--- config.mk ---
export PLATFORM = ihp-sg13g2
export DESIGN_NAME = mem_arbiter
export DESIGN_NICKNAME = d
export VERILOG_FILES = /design/src/rtl/mem_arbiter.sv
export SDC_FILE = /design/constraint.sdc
export NUM_CORES = 1
export LEC_CHECK = 0
export BUFFER_PORTS_ARGS = -buffer_cell sg13g2_buf_2
export CORE_MARGIN = 20
export CORE_UTILIZATION = 47
export CTS_BUF_LIST = sg13g2_buf_4 sg13g2_buf_8 sg13g2_buf_16
export DETAILED_ROUTE_END_ITERATION = 12
export PLACE_DENSITY = 0.85
export SLEW_MARGIN = 15
export SYNTH_ARGS = -nofsm -noshare
export SYNTH_HDL_FRONTEND = slang
export SYNTH_SLANG_ARGS = --single-unit
--- constraint.sdc ---
create_clock -name CLK -period 1.1 [get_ports CLK]
set_clock_uncertainty 0.05 [all_clocks]
set_input_delay 0.22 -clock CLK [delete_from_list [all_inputs] [get_ports CLK]]
set_output_delay 0.22 -clock CLK [all_outputs]
set_load 0.05 [all_outputs]
--- src/rtl/mem_arbiter.sv ---
// mem_arbiter: two-requester round-robin arbiter and access sequencer.
// Optional grant counters are enabled with MEM_ARBITER_STATS_EN.
module mem_arbiter #(
  parameter int AW = 8,
  parameter int DW = 32
) (
  input  logic          CLK,
  input  logic          reset,
  input  logic          req0,
  input  logic          we0,
  input  logic          byte0,
  input  logic [AW-1:0] addr0,
  input  logic [DW-1:0] wdata0,
  output logic          ack0,
  input  logic          req1,
  input  logic          we1,
  input  logic          byte1,
  input  logic [AW-1:0] addr1,
  input  logic [DW-1:0] wdata1,
  output logic          ack1,
  output logic [DW-1:0] rdata,
  output logic          busy,
`ifdef MEM_ARBITER_STATS_EN
  input  logic          stats_clr,
  output logic [15:0]   grant_cnt0,
  output logic [15:0]   grant_cnt1,
`endif
  output logic [AW-1:0] mem_address,
  output logic [DW-1:0] mem_data_in,
  output logic          mem_we_byte,
  output logic          mem_we_word,
  output logic          mem_out_byte,
  input  logic [DW-1:0] mem_data_out
);

  typedef enum logic [1:0] {
    IDLE,
    ACCESS,
    DONE
  } state_t;

  state_t        state;
  state_t        state_nxt;
  logic          prio;
  logic          grant;
  logic          win;
  logic          cmd_id;
  logic          cmd_we;
  logic          cmd_byte;
  logic [AW-1:0] cmd_addr;
  logic [DW-1:0] cmd_wdata;
  logic [DW-1:0] rdata_q;
  logic          acc;
  logic          done;

  // Next state and winner selection
  always_comb begin
    state_nxt = state;
    grant     = 1'b0;
    win       = prio;
    unique case (state)
      IDLE: begin
        if (req0 || req1) begin
          grant     = 1'b1;
          win       = (req0 && req1) ? prio : req1;
          state_nxt = ACCESS;
        end
      end
      ACCESS: state_nxt = DONE;
      DONE:   state_nxt = IDLE;
      default: state_nxt = IDLE;
    endcase
  end

  // State, priority pointer, command latch and read data register
  always_ff @(posedge CLK) begin
    if (reset) begin
      state     <= IDLE;
      prio      <= 1'b0;
      cmd_id    <= 1'b0;
      cmd_we    <= 1'b0;
      cmd_byte  <= 1'b0;
      cmd_addr  <= '0;
      cmd_wdata <= '0;
      rdata_q   <= '0;
    end else begin
      state <= state_nxt;
      if (grant) begin
        prio      <= ~win;
        cmd_id    <= win;
        cmd_we    <= win ? we1    : we0;
        cmd_byte  <= win ? byte1  : byte0;
        cmd_addr  <= win ? addr1  : addr0;
        cmd_wdata <= win ? wdata1 : wdata0;
      end
      if (acc && !cmd_we) begin
        rdata_q <= mem_data_out;
      end
    end
  end

  assign acc  = (state == ACCESS);
  assign done = (state == DONE);

  // Strobes are killed by reset so an in-flight write never commits
  assign mem_we_word  = acc & cmd_we & ~cmd_byte & ~reset;
  assign mem_we_byte  = acc & cmd_we & cmd_byte & ~reset;
  assign mem_out_byte = acc & ~cmd_we & cmd_byte & ~reset;
  assign mem_address  = cmd_addr;
  assign mem_data_in  = cmd_wdata;

  assign ack0  = done & ~cmd_id & ~reset;
  assign ack1  = done & cmd_id & ~reset;
  assign busy  = (state != IDLE);
  assign rdata = rdata_q;

`ifdef MEM_ARBITER_STATS_EN
  // Saturating per-requester grant counters; clear beats a grant
  always_ff @(posedge CLK) begin
    if (reset || stats_clr) begin
      grant_cnt0 <= '0;
      grant_cnt1 <= '0;
    end else if (grant) begin
      if (!win && grant_cnt0 != 16'hFFFF) begin
        grant_cnt0 <= grant_cnt0 + 16'd1;
      end
      if (win && grant_cnt1 != 16'hFFFF) begin
        grant_cnt1 <= grant_cnt1 + 16'd1;
      end
    end
  end
`endif

endmodule

==> flow_summary.toml, run 1 <==
[place]
portBuffers = 197
place_ws_ns = -0.0279
routabilityCongestion = 0.624
place_area_um2 = 8830
dp_hpwl_um = 14700

[clock_tree]
ctsRootBufferMaster = "buf_4"
cts.sinks = 78
htree_levels = 4
clockBufferDepth = 2
cts_made_buffers = 17

[die]
fp-row-count = 30
pin_count = 198
start_util_pct = 49.1
dieHeight_um = 158
die_w_um = 158

[global_route]
grt_max_degree = 17

[synthesis]
synth_area_leader_cell = "dfrbpq_1"
ys_top_cells_by_count = "108 x nand2_1, 78 x dfrbpq_1, 74 x a21oi_1, 42 x a22oi_1, 11 x buf_8"
syn-mean-instance-area_um2 = 18.3
post_synth_num_cell_types = 20
yosysMostFrequentCell = "nand2_1"
synth_top_area_share_pct = 58.7
ys_seq_area_share_pct = 58.7
yosysWarnings = 1
synth_area_um2 = 6520
synthCells = 357
synthFlopType = "dfrbpq_1"
synth_seq_cells = 78
synth_area_leaders = "dfrbpq_1 59%, nand2_1 12%, a21oi_1 10%, a22oi_1 7.0%, buf_8 4.0%"

[timing]
worstEndpointType = "top-level output"
grt_repair_worst_endpoint = "mem_out_byte"

[status]
lastStage = "global routing"
firstError = "[ERROR DPL-0038] Utilization greater than 100%, impossible to legalize"
outcome = "stopped before the end"
repair_timing:
item / CTS
resized for setup: 35
setup buffers: 22
pin swaps: 10
hold buffers: 115
endpoints found under the hold margin: 74
setup endpoints to repair: 8
metrics by stage:
step | TNS, ns | cells
4_1_cts | -1.76 | 806
3_3_place_gp | 0 | 650
2_1_floorplan | -0.0276 | 434
3_5_place_dp | -0.0319 | 650
cell families after synthesis:
logic type      share of synthesized area (%)
compound gates                           17.4
buf+inv                                  9.05
flops                                    58.7
other cells                             0.111
simple gates                             14.7
==> inputs of run 2 (changes only) <==
--- a/config.mk
+++ b/config.mk
@@ -7,10 +7,9 @@
 export LEC_CHECK = 0
 export BUFFER_PORTS_ARGS = -buffer_cell sg13g2_buf_2
 export CORE_MARGIN = 20
-export CORE_UTILIZATION = 47
-export CTS_BUF_LIST = sg13g2_buf_4 sg13g2_buf_8 sg13g2_buf_16
+export CORE_UTILIZATION = 35
 export DETAILED_ROUTE_END_ITERATION = 12
-export PLACE_DENSITY = 0.85
+export PLACE_DENSITY_LB_ADDON = 0.15
 export SLEW_MARGIN = 15
 export SYNTH_ARGS = -nofsm -noshare
 export SYNTH_HDL_FRONTEND = slang
==> flow_summary.toml, run 2 <==
[timing]
drv_fanout = 1
fin_tns_setup_ns = -3.65
max_slew_margin_pct = 92.5
final.period_utilization_pct = 120
final_max_slew_viol_count = 0
setup_violations = 50
rsz0062_at_grt = "yes"
setup_slack_ns = -0.216
fmax_mhz = 760
period_minus_slack_ns = 1.32
final_hold_viol_count = 0
worst_pin_slew_ns = 0.189

[drt]
metal2_length_um = 10300
dr_wl_metal4_um = 408
via_per_inst = 4.96
ant_nets = 0
vias = 3761
drc = 0
routed_wl_um = 19000
top_layer = "Metal4"
route.metal3.wl_um = 8300
drtIter0Drc = 137
wl_per_cell_um = 25.1
first_pass_iters = 4

[clock_tree]
cts.sinks = 78
cts_tree = "done"
htree_levels = 4
clock_latency_ns = 0.33
cts.clk_slew.worst_paths_ns = 0.03
ctsRootBufferMaster = "buf_4"
clockBufferDepth = 2
cts_made_buffers = 17

[synthesis]
synth_top_area_share_pct = 58.7
synth_seq_cells = 78
post_synth_num_cell_types = 20
ys_seq_area_share_pct = 58.7
synthCells = 357
yosysMostFrequentCell = "nand2_1"
ys_top_cells_by_count = "108 x nand2_1, 78 x dfrbpq_1, 74 x a21oi_1, 42 x a22oi_1, 11 x buf_8"
synthFlopType = "dfrbpq_1"
synth_area_leaders = "dfrbpq_1 59%, nand2_1 12%, a21oi_1 10%, a22oi_1 7.0%, buf_8 4.0%"
synth_area_um2 = 6520
synth_area_leader_cell = "dfrbpq_1"
syn-mean-instance-area_um2 = 18.3
yosysWarnings = 1

[layout]
final_nets = 878
layout_common_cells = "208 x buf_2, 103 x nand2_1, 78 x tiehi"
fill_cells = 924
layout_commonest_cell = "buf_2"
finish.utilization_pct = 60.7
final_area_um2 = 10900
antenna_cells = 0
drive_above_1_share_pct = 37.5
area_growth_pct = 67.4
instances_no_fill = 758

[setup_path]
crit_type = "reg -> out"
crit_path_end_kind = "output pin"
critPathRequiredTime_ns = 0.83
cp-start-kind = "flop"
path_max_fanout = 2
worstPathArrival_ns = 1.05

[die]
dieHeight_um = 176
taps = 0
pin_count = 198
die_w_um = 176
core_um2 = 18000
fp-row-count = 35
start_util_pct = 36.3
fp.dieArea_um2 = 31100

[place]
dp.cells = 652
place_ws_ns = 0.0163
portBuffers = 197
routabilityCongestion = 0.575
dp_hpwl_um = 14300
place_area_um2 = 8830

[global_route]
grt_pass1_wl_um = 26900
overflow = 0
antenna_found_initial = 0
grt_pass1_vias = 3858
grt_max_degree = 17
grt_usage_pct = 7.80

[status]
outcome = "finished, violations left"
violations = "fanout limit, setup timing"

[min_path]
min_path_type = "in -> reg"

[power_and_ir_drop]
p_leak_nw = 540
powerDensity_nw_per_um2 = 690
irDropWorstVdd_v = 0.0201

[job]
drv_cap = 0
## run 2: cell counts after synthesis
No cell type changed its count.
## run 2: report_power, final
group          internal [mW]  switching (mW)
Clock                   1.10           0.737
Combinational          0.688           0.805
Sequential              4.11          0.0771
## run 2: final timing paths
check,startpoint,end,slack [ns],cells past startpoint
hold reg to reg,rdata[0],rdata[0],0.25,2
setup / recovery,state[1],mem_out_byte,-0.22,5
hold / removal,mem_data_out[29],rdata[29],0.01,3
setup reg to reg,state[1],state[1],-0.21,14
## run 2: repair_timing
action	4_1_cts	5_1_grt
hold buffers	28	28
setup buffers	15	17
hold endpoints to repair	28	28
pin swaps	27	36
endpoints found under the setup margin	6	76
resized for setup	51	29
## run 2: routing by layer
layer	track usage [%]	vias up
Metal1	-	2017
Metal2	19.3	1669
Metal3	12.7	75
Metal4	0.0292	0
Metal5	0	-
## run 2: worst max-delay path, cell delays in order (launching register included)
cell	delay, ns
dfrbpq_2	0.18
nand2b_2	0.11
buf_2	0.09
or2_1	0.12
nor3_2	0.10
buf_8	0.12
## run 2: per-stage QoR
step | power (mW) | hold WS [ns]
finish | 7.52 | 0.0149
global route | 7.80 | 0.00156
floorplan | 5.01 | 0.235
CTS | 7.41 | 0.000525
detailed placement | 5.39 | 0.237
global placement | 5.37 | 0.235
## run 2: final cells by class
cell class / instances / area [um2] / area share (%)
Sequential cell: 78 / 3820 / 35.1
Clock buffer: 17 / 392 / 3.59
Clock inverter: 2 / 10.9 / 0.0998
Multi-Input combinational cell: 244 / 2180 / 20.0
Inverter: 3 / 20.0 / 0.183
Timing Repair Buffer: 336 / 3910 / 35.9
Tie cell: 78 / 566 / 5.19
## run 2: logic make-up (layout without fill, tap and decap cells)
group,after synthesis,in the layout,share of synthesized area (%)
simple gates,127,127,14.7
other cells,1,78,0.111
compound gates,117,117,17.4
flops,78,78,58.7
buf+inv,34,358,9.05
No activity file was read; power rests on OpenSTA's default activity.
==> inputs of run 3 (changes only) <==
--- a/config.mk
+++ b/config.mk
@@ -14,3 +14,4 @@
 export SYNTH_ARGS = -nofsm -noshare
 export SYNTH_HDL_FRONTEND = slang
 export SYNTH_SLANG_ARGS = --single-unit
+export TNS_END_PERCENT = 1
==> flow_summary.toml, run 3 (synthesized netlist as in run 2, its figures left out) <==
[clock_tree]
htree_levels = 4
clock_latency_ns = 0.33
cts_tree = "done"
clockBufferDepth = 2
cts.clk_slew.worst_paths_ns = 0.03
cts_made_buffers = 17
cts.sinks = 78
ctsRootBufferMaster = "buf_4"

[timing]
final_hold_viol_count = 0
rsz0062_at_grt = "yes"
fmax_mhz = 797
final_max_slew_viol_count = 0
setup_slack_ns = -0.155
setup_violations = 5
final.period_utilization_pct = 114
worst_pin_slew_ns = 0.201
period_minus_slack_ns = 1.26
max_slew_margin_pct = 92.0
fin_tns_setup_ns = -0.617
drv_fanout = 1

[global_route]
grt_usage_pct = 7.62
grt_use_metal4_pct = 0
antenna_found_initial = 0
grt_pass1_wl_um = 26300
grt_max_degree = 17
grt_use_metal2_pct = 18.8
grt_pass1_vias = 3762
use_metal3_pct = 12.4
overflow = 0
busiest_layer = "Metal2"

[die]
die_w_um = 176
core_um2 = 18000
dieHeight_um = 176
pin_count = 198
taps = 0
fp-row-count = 35
fp.dieArea_um2 = 31100
start_util_pct = 36.3

[layout]
fill_cells = 961
layout_common_cells = "204 x buf_2, 107 x nand2_1, 78 x tiehi"
antenna_cells = 0
final_nets = 848
area_growth_pct = 58.2
instances_no_fill = 728
drive_above_1_share_pct = 35.3
layout_commonest_cell = "buf_2"

[setup_path]
crit_path_end_kind = "output pin"
worstPathArrival_ns = 0.99
cp-start-kind = "flop"
path_max_fanout = 3
crit_type = "reg -> out"
r2r_cells = 7
critPathRequiredTime_ns = 0.83

[status]
violations = "fanout limit, setup timing"
outcome = "finished, violations left"

[drt]
first_pass_iters = 5
wl_per_cell_um = 25.3
dr_wl_metal4_um = 233
routed_wl_um = 18400
drtIter0Drc = 124
drc = 0
route.metal3.wl_um = 8180
ant_nets = 0
vias = 3613
via_per_inst = 4.96
metal2_length_um = 9970

[place]
routabilityCongestion = 0.575
dp.cells = 652
portBuffers = 197
dp_hpwl_um = 14300

[power_and_ir_drop]
irDropWorstVdd_v = 0.0200
powerDensity_nw_per_um2 = 713
p_leak_nw = 562

[min_path]
holdPathStages = 3
min_path_type = "in -> reg"

[job]
drv_cap = 0
==> run 3: path summary, 6_finish.rpt <==
kind / slack [ns] / to / startpoint
worst max register to register: 0.07 / rdata[22] / state[1]
worst max-delay path: -0.16 / mem_out_byte / state[1]
worst min-delay path: 0.02 / mem_data_in[30] / wdata1[30]
worst min register to register: 0.25 / rdata[0] / rdata[0]
==> run 3: power breakdown <==
| group | switching, mW | total (mW) | internal, mW |
|---|---|---|---|
| Combinational | 0.765 | 1.32 | 0.556 |
| Clock | 0.734 | 1.83 | 1.10 |
| Sequential | 0.0763 | 4.19 | 4.11 |
| Total | 1.57 | 7.35 | 5.77 |
==> run 3: layout make-up <==
cell class / instances / area, um2 / area share, %
clock inverter: 2 / 10.9 / 0.106
timing repair buffer: 306 / 3370 / 32.7
multi-input combinational: 244 / 2130 / 20.7
inverter: 3 / 16.3 / 0.158
tie: 78 / 566 / 5.49
clock buffer: 17 / 392 / 3.80
sequential: 78 / 3820 / 37.1
==> run 3: timing repair <==
item,4_1_cts,5_1_grt
setup buffers,1,1
gates resized for setup,15,19
pin swaps,1,7
hold buffers,28,27
endpoints found under the setup margin,6,71
hold endpoints to repair,28,27
==> run 3: stage by stage <==
stage          utilization (%)  area [um2]  power, mW  setup slack (ns)  hold slack, ns
2_1_floorplan                -        7080       5.01           -0.0276           0.235
3_3_place_gp              49.2        8830       5.37            0.0317           0.235
3_5_place_dp              49.2        8830       5.39            0.0163           0.237
4_1_cts                   54.4        9780       7.32            -0.188        0.000525
5_1_grt                   57.4       10300       7.63            -0.254         0.00156
6_report                  57.4       10300       7.35            -0.155          0.0163
==> run 3: worst max-delay path: stages (launching register included) <==
cell and delay, ns:
dfrbpq_2 0.19, nand2b_2 0.12, or2_1 0.13, nor3_2 0.09
buf_8 0.12
==> run 3: routing by layer <==
metal,share of wire [%],vias to the layer above
Metal5,0.038,-
Metal4,1.3,2
Metal3,44,59
Metal2,54,1598
Metal1,-,1954
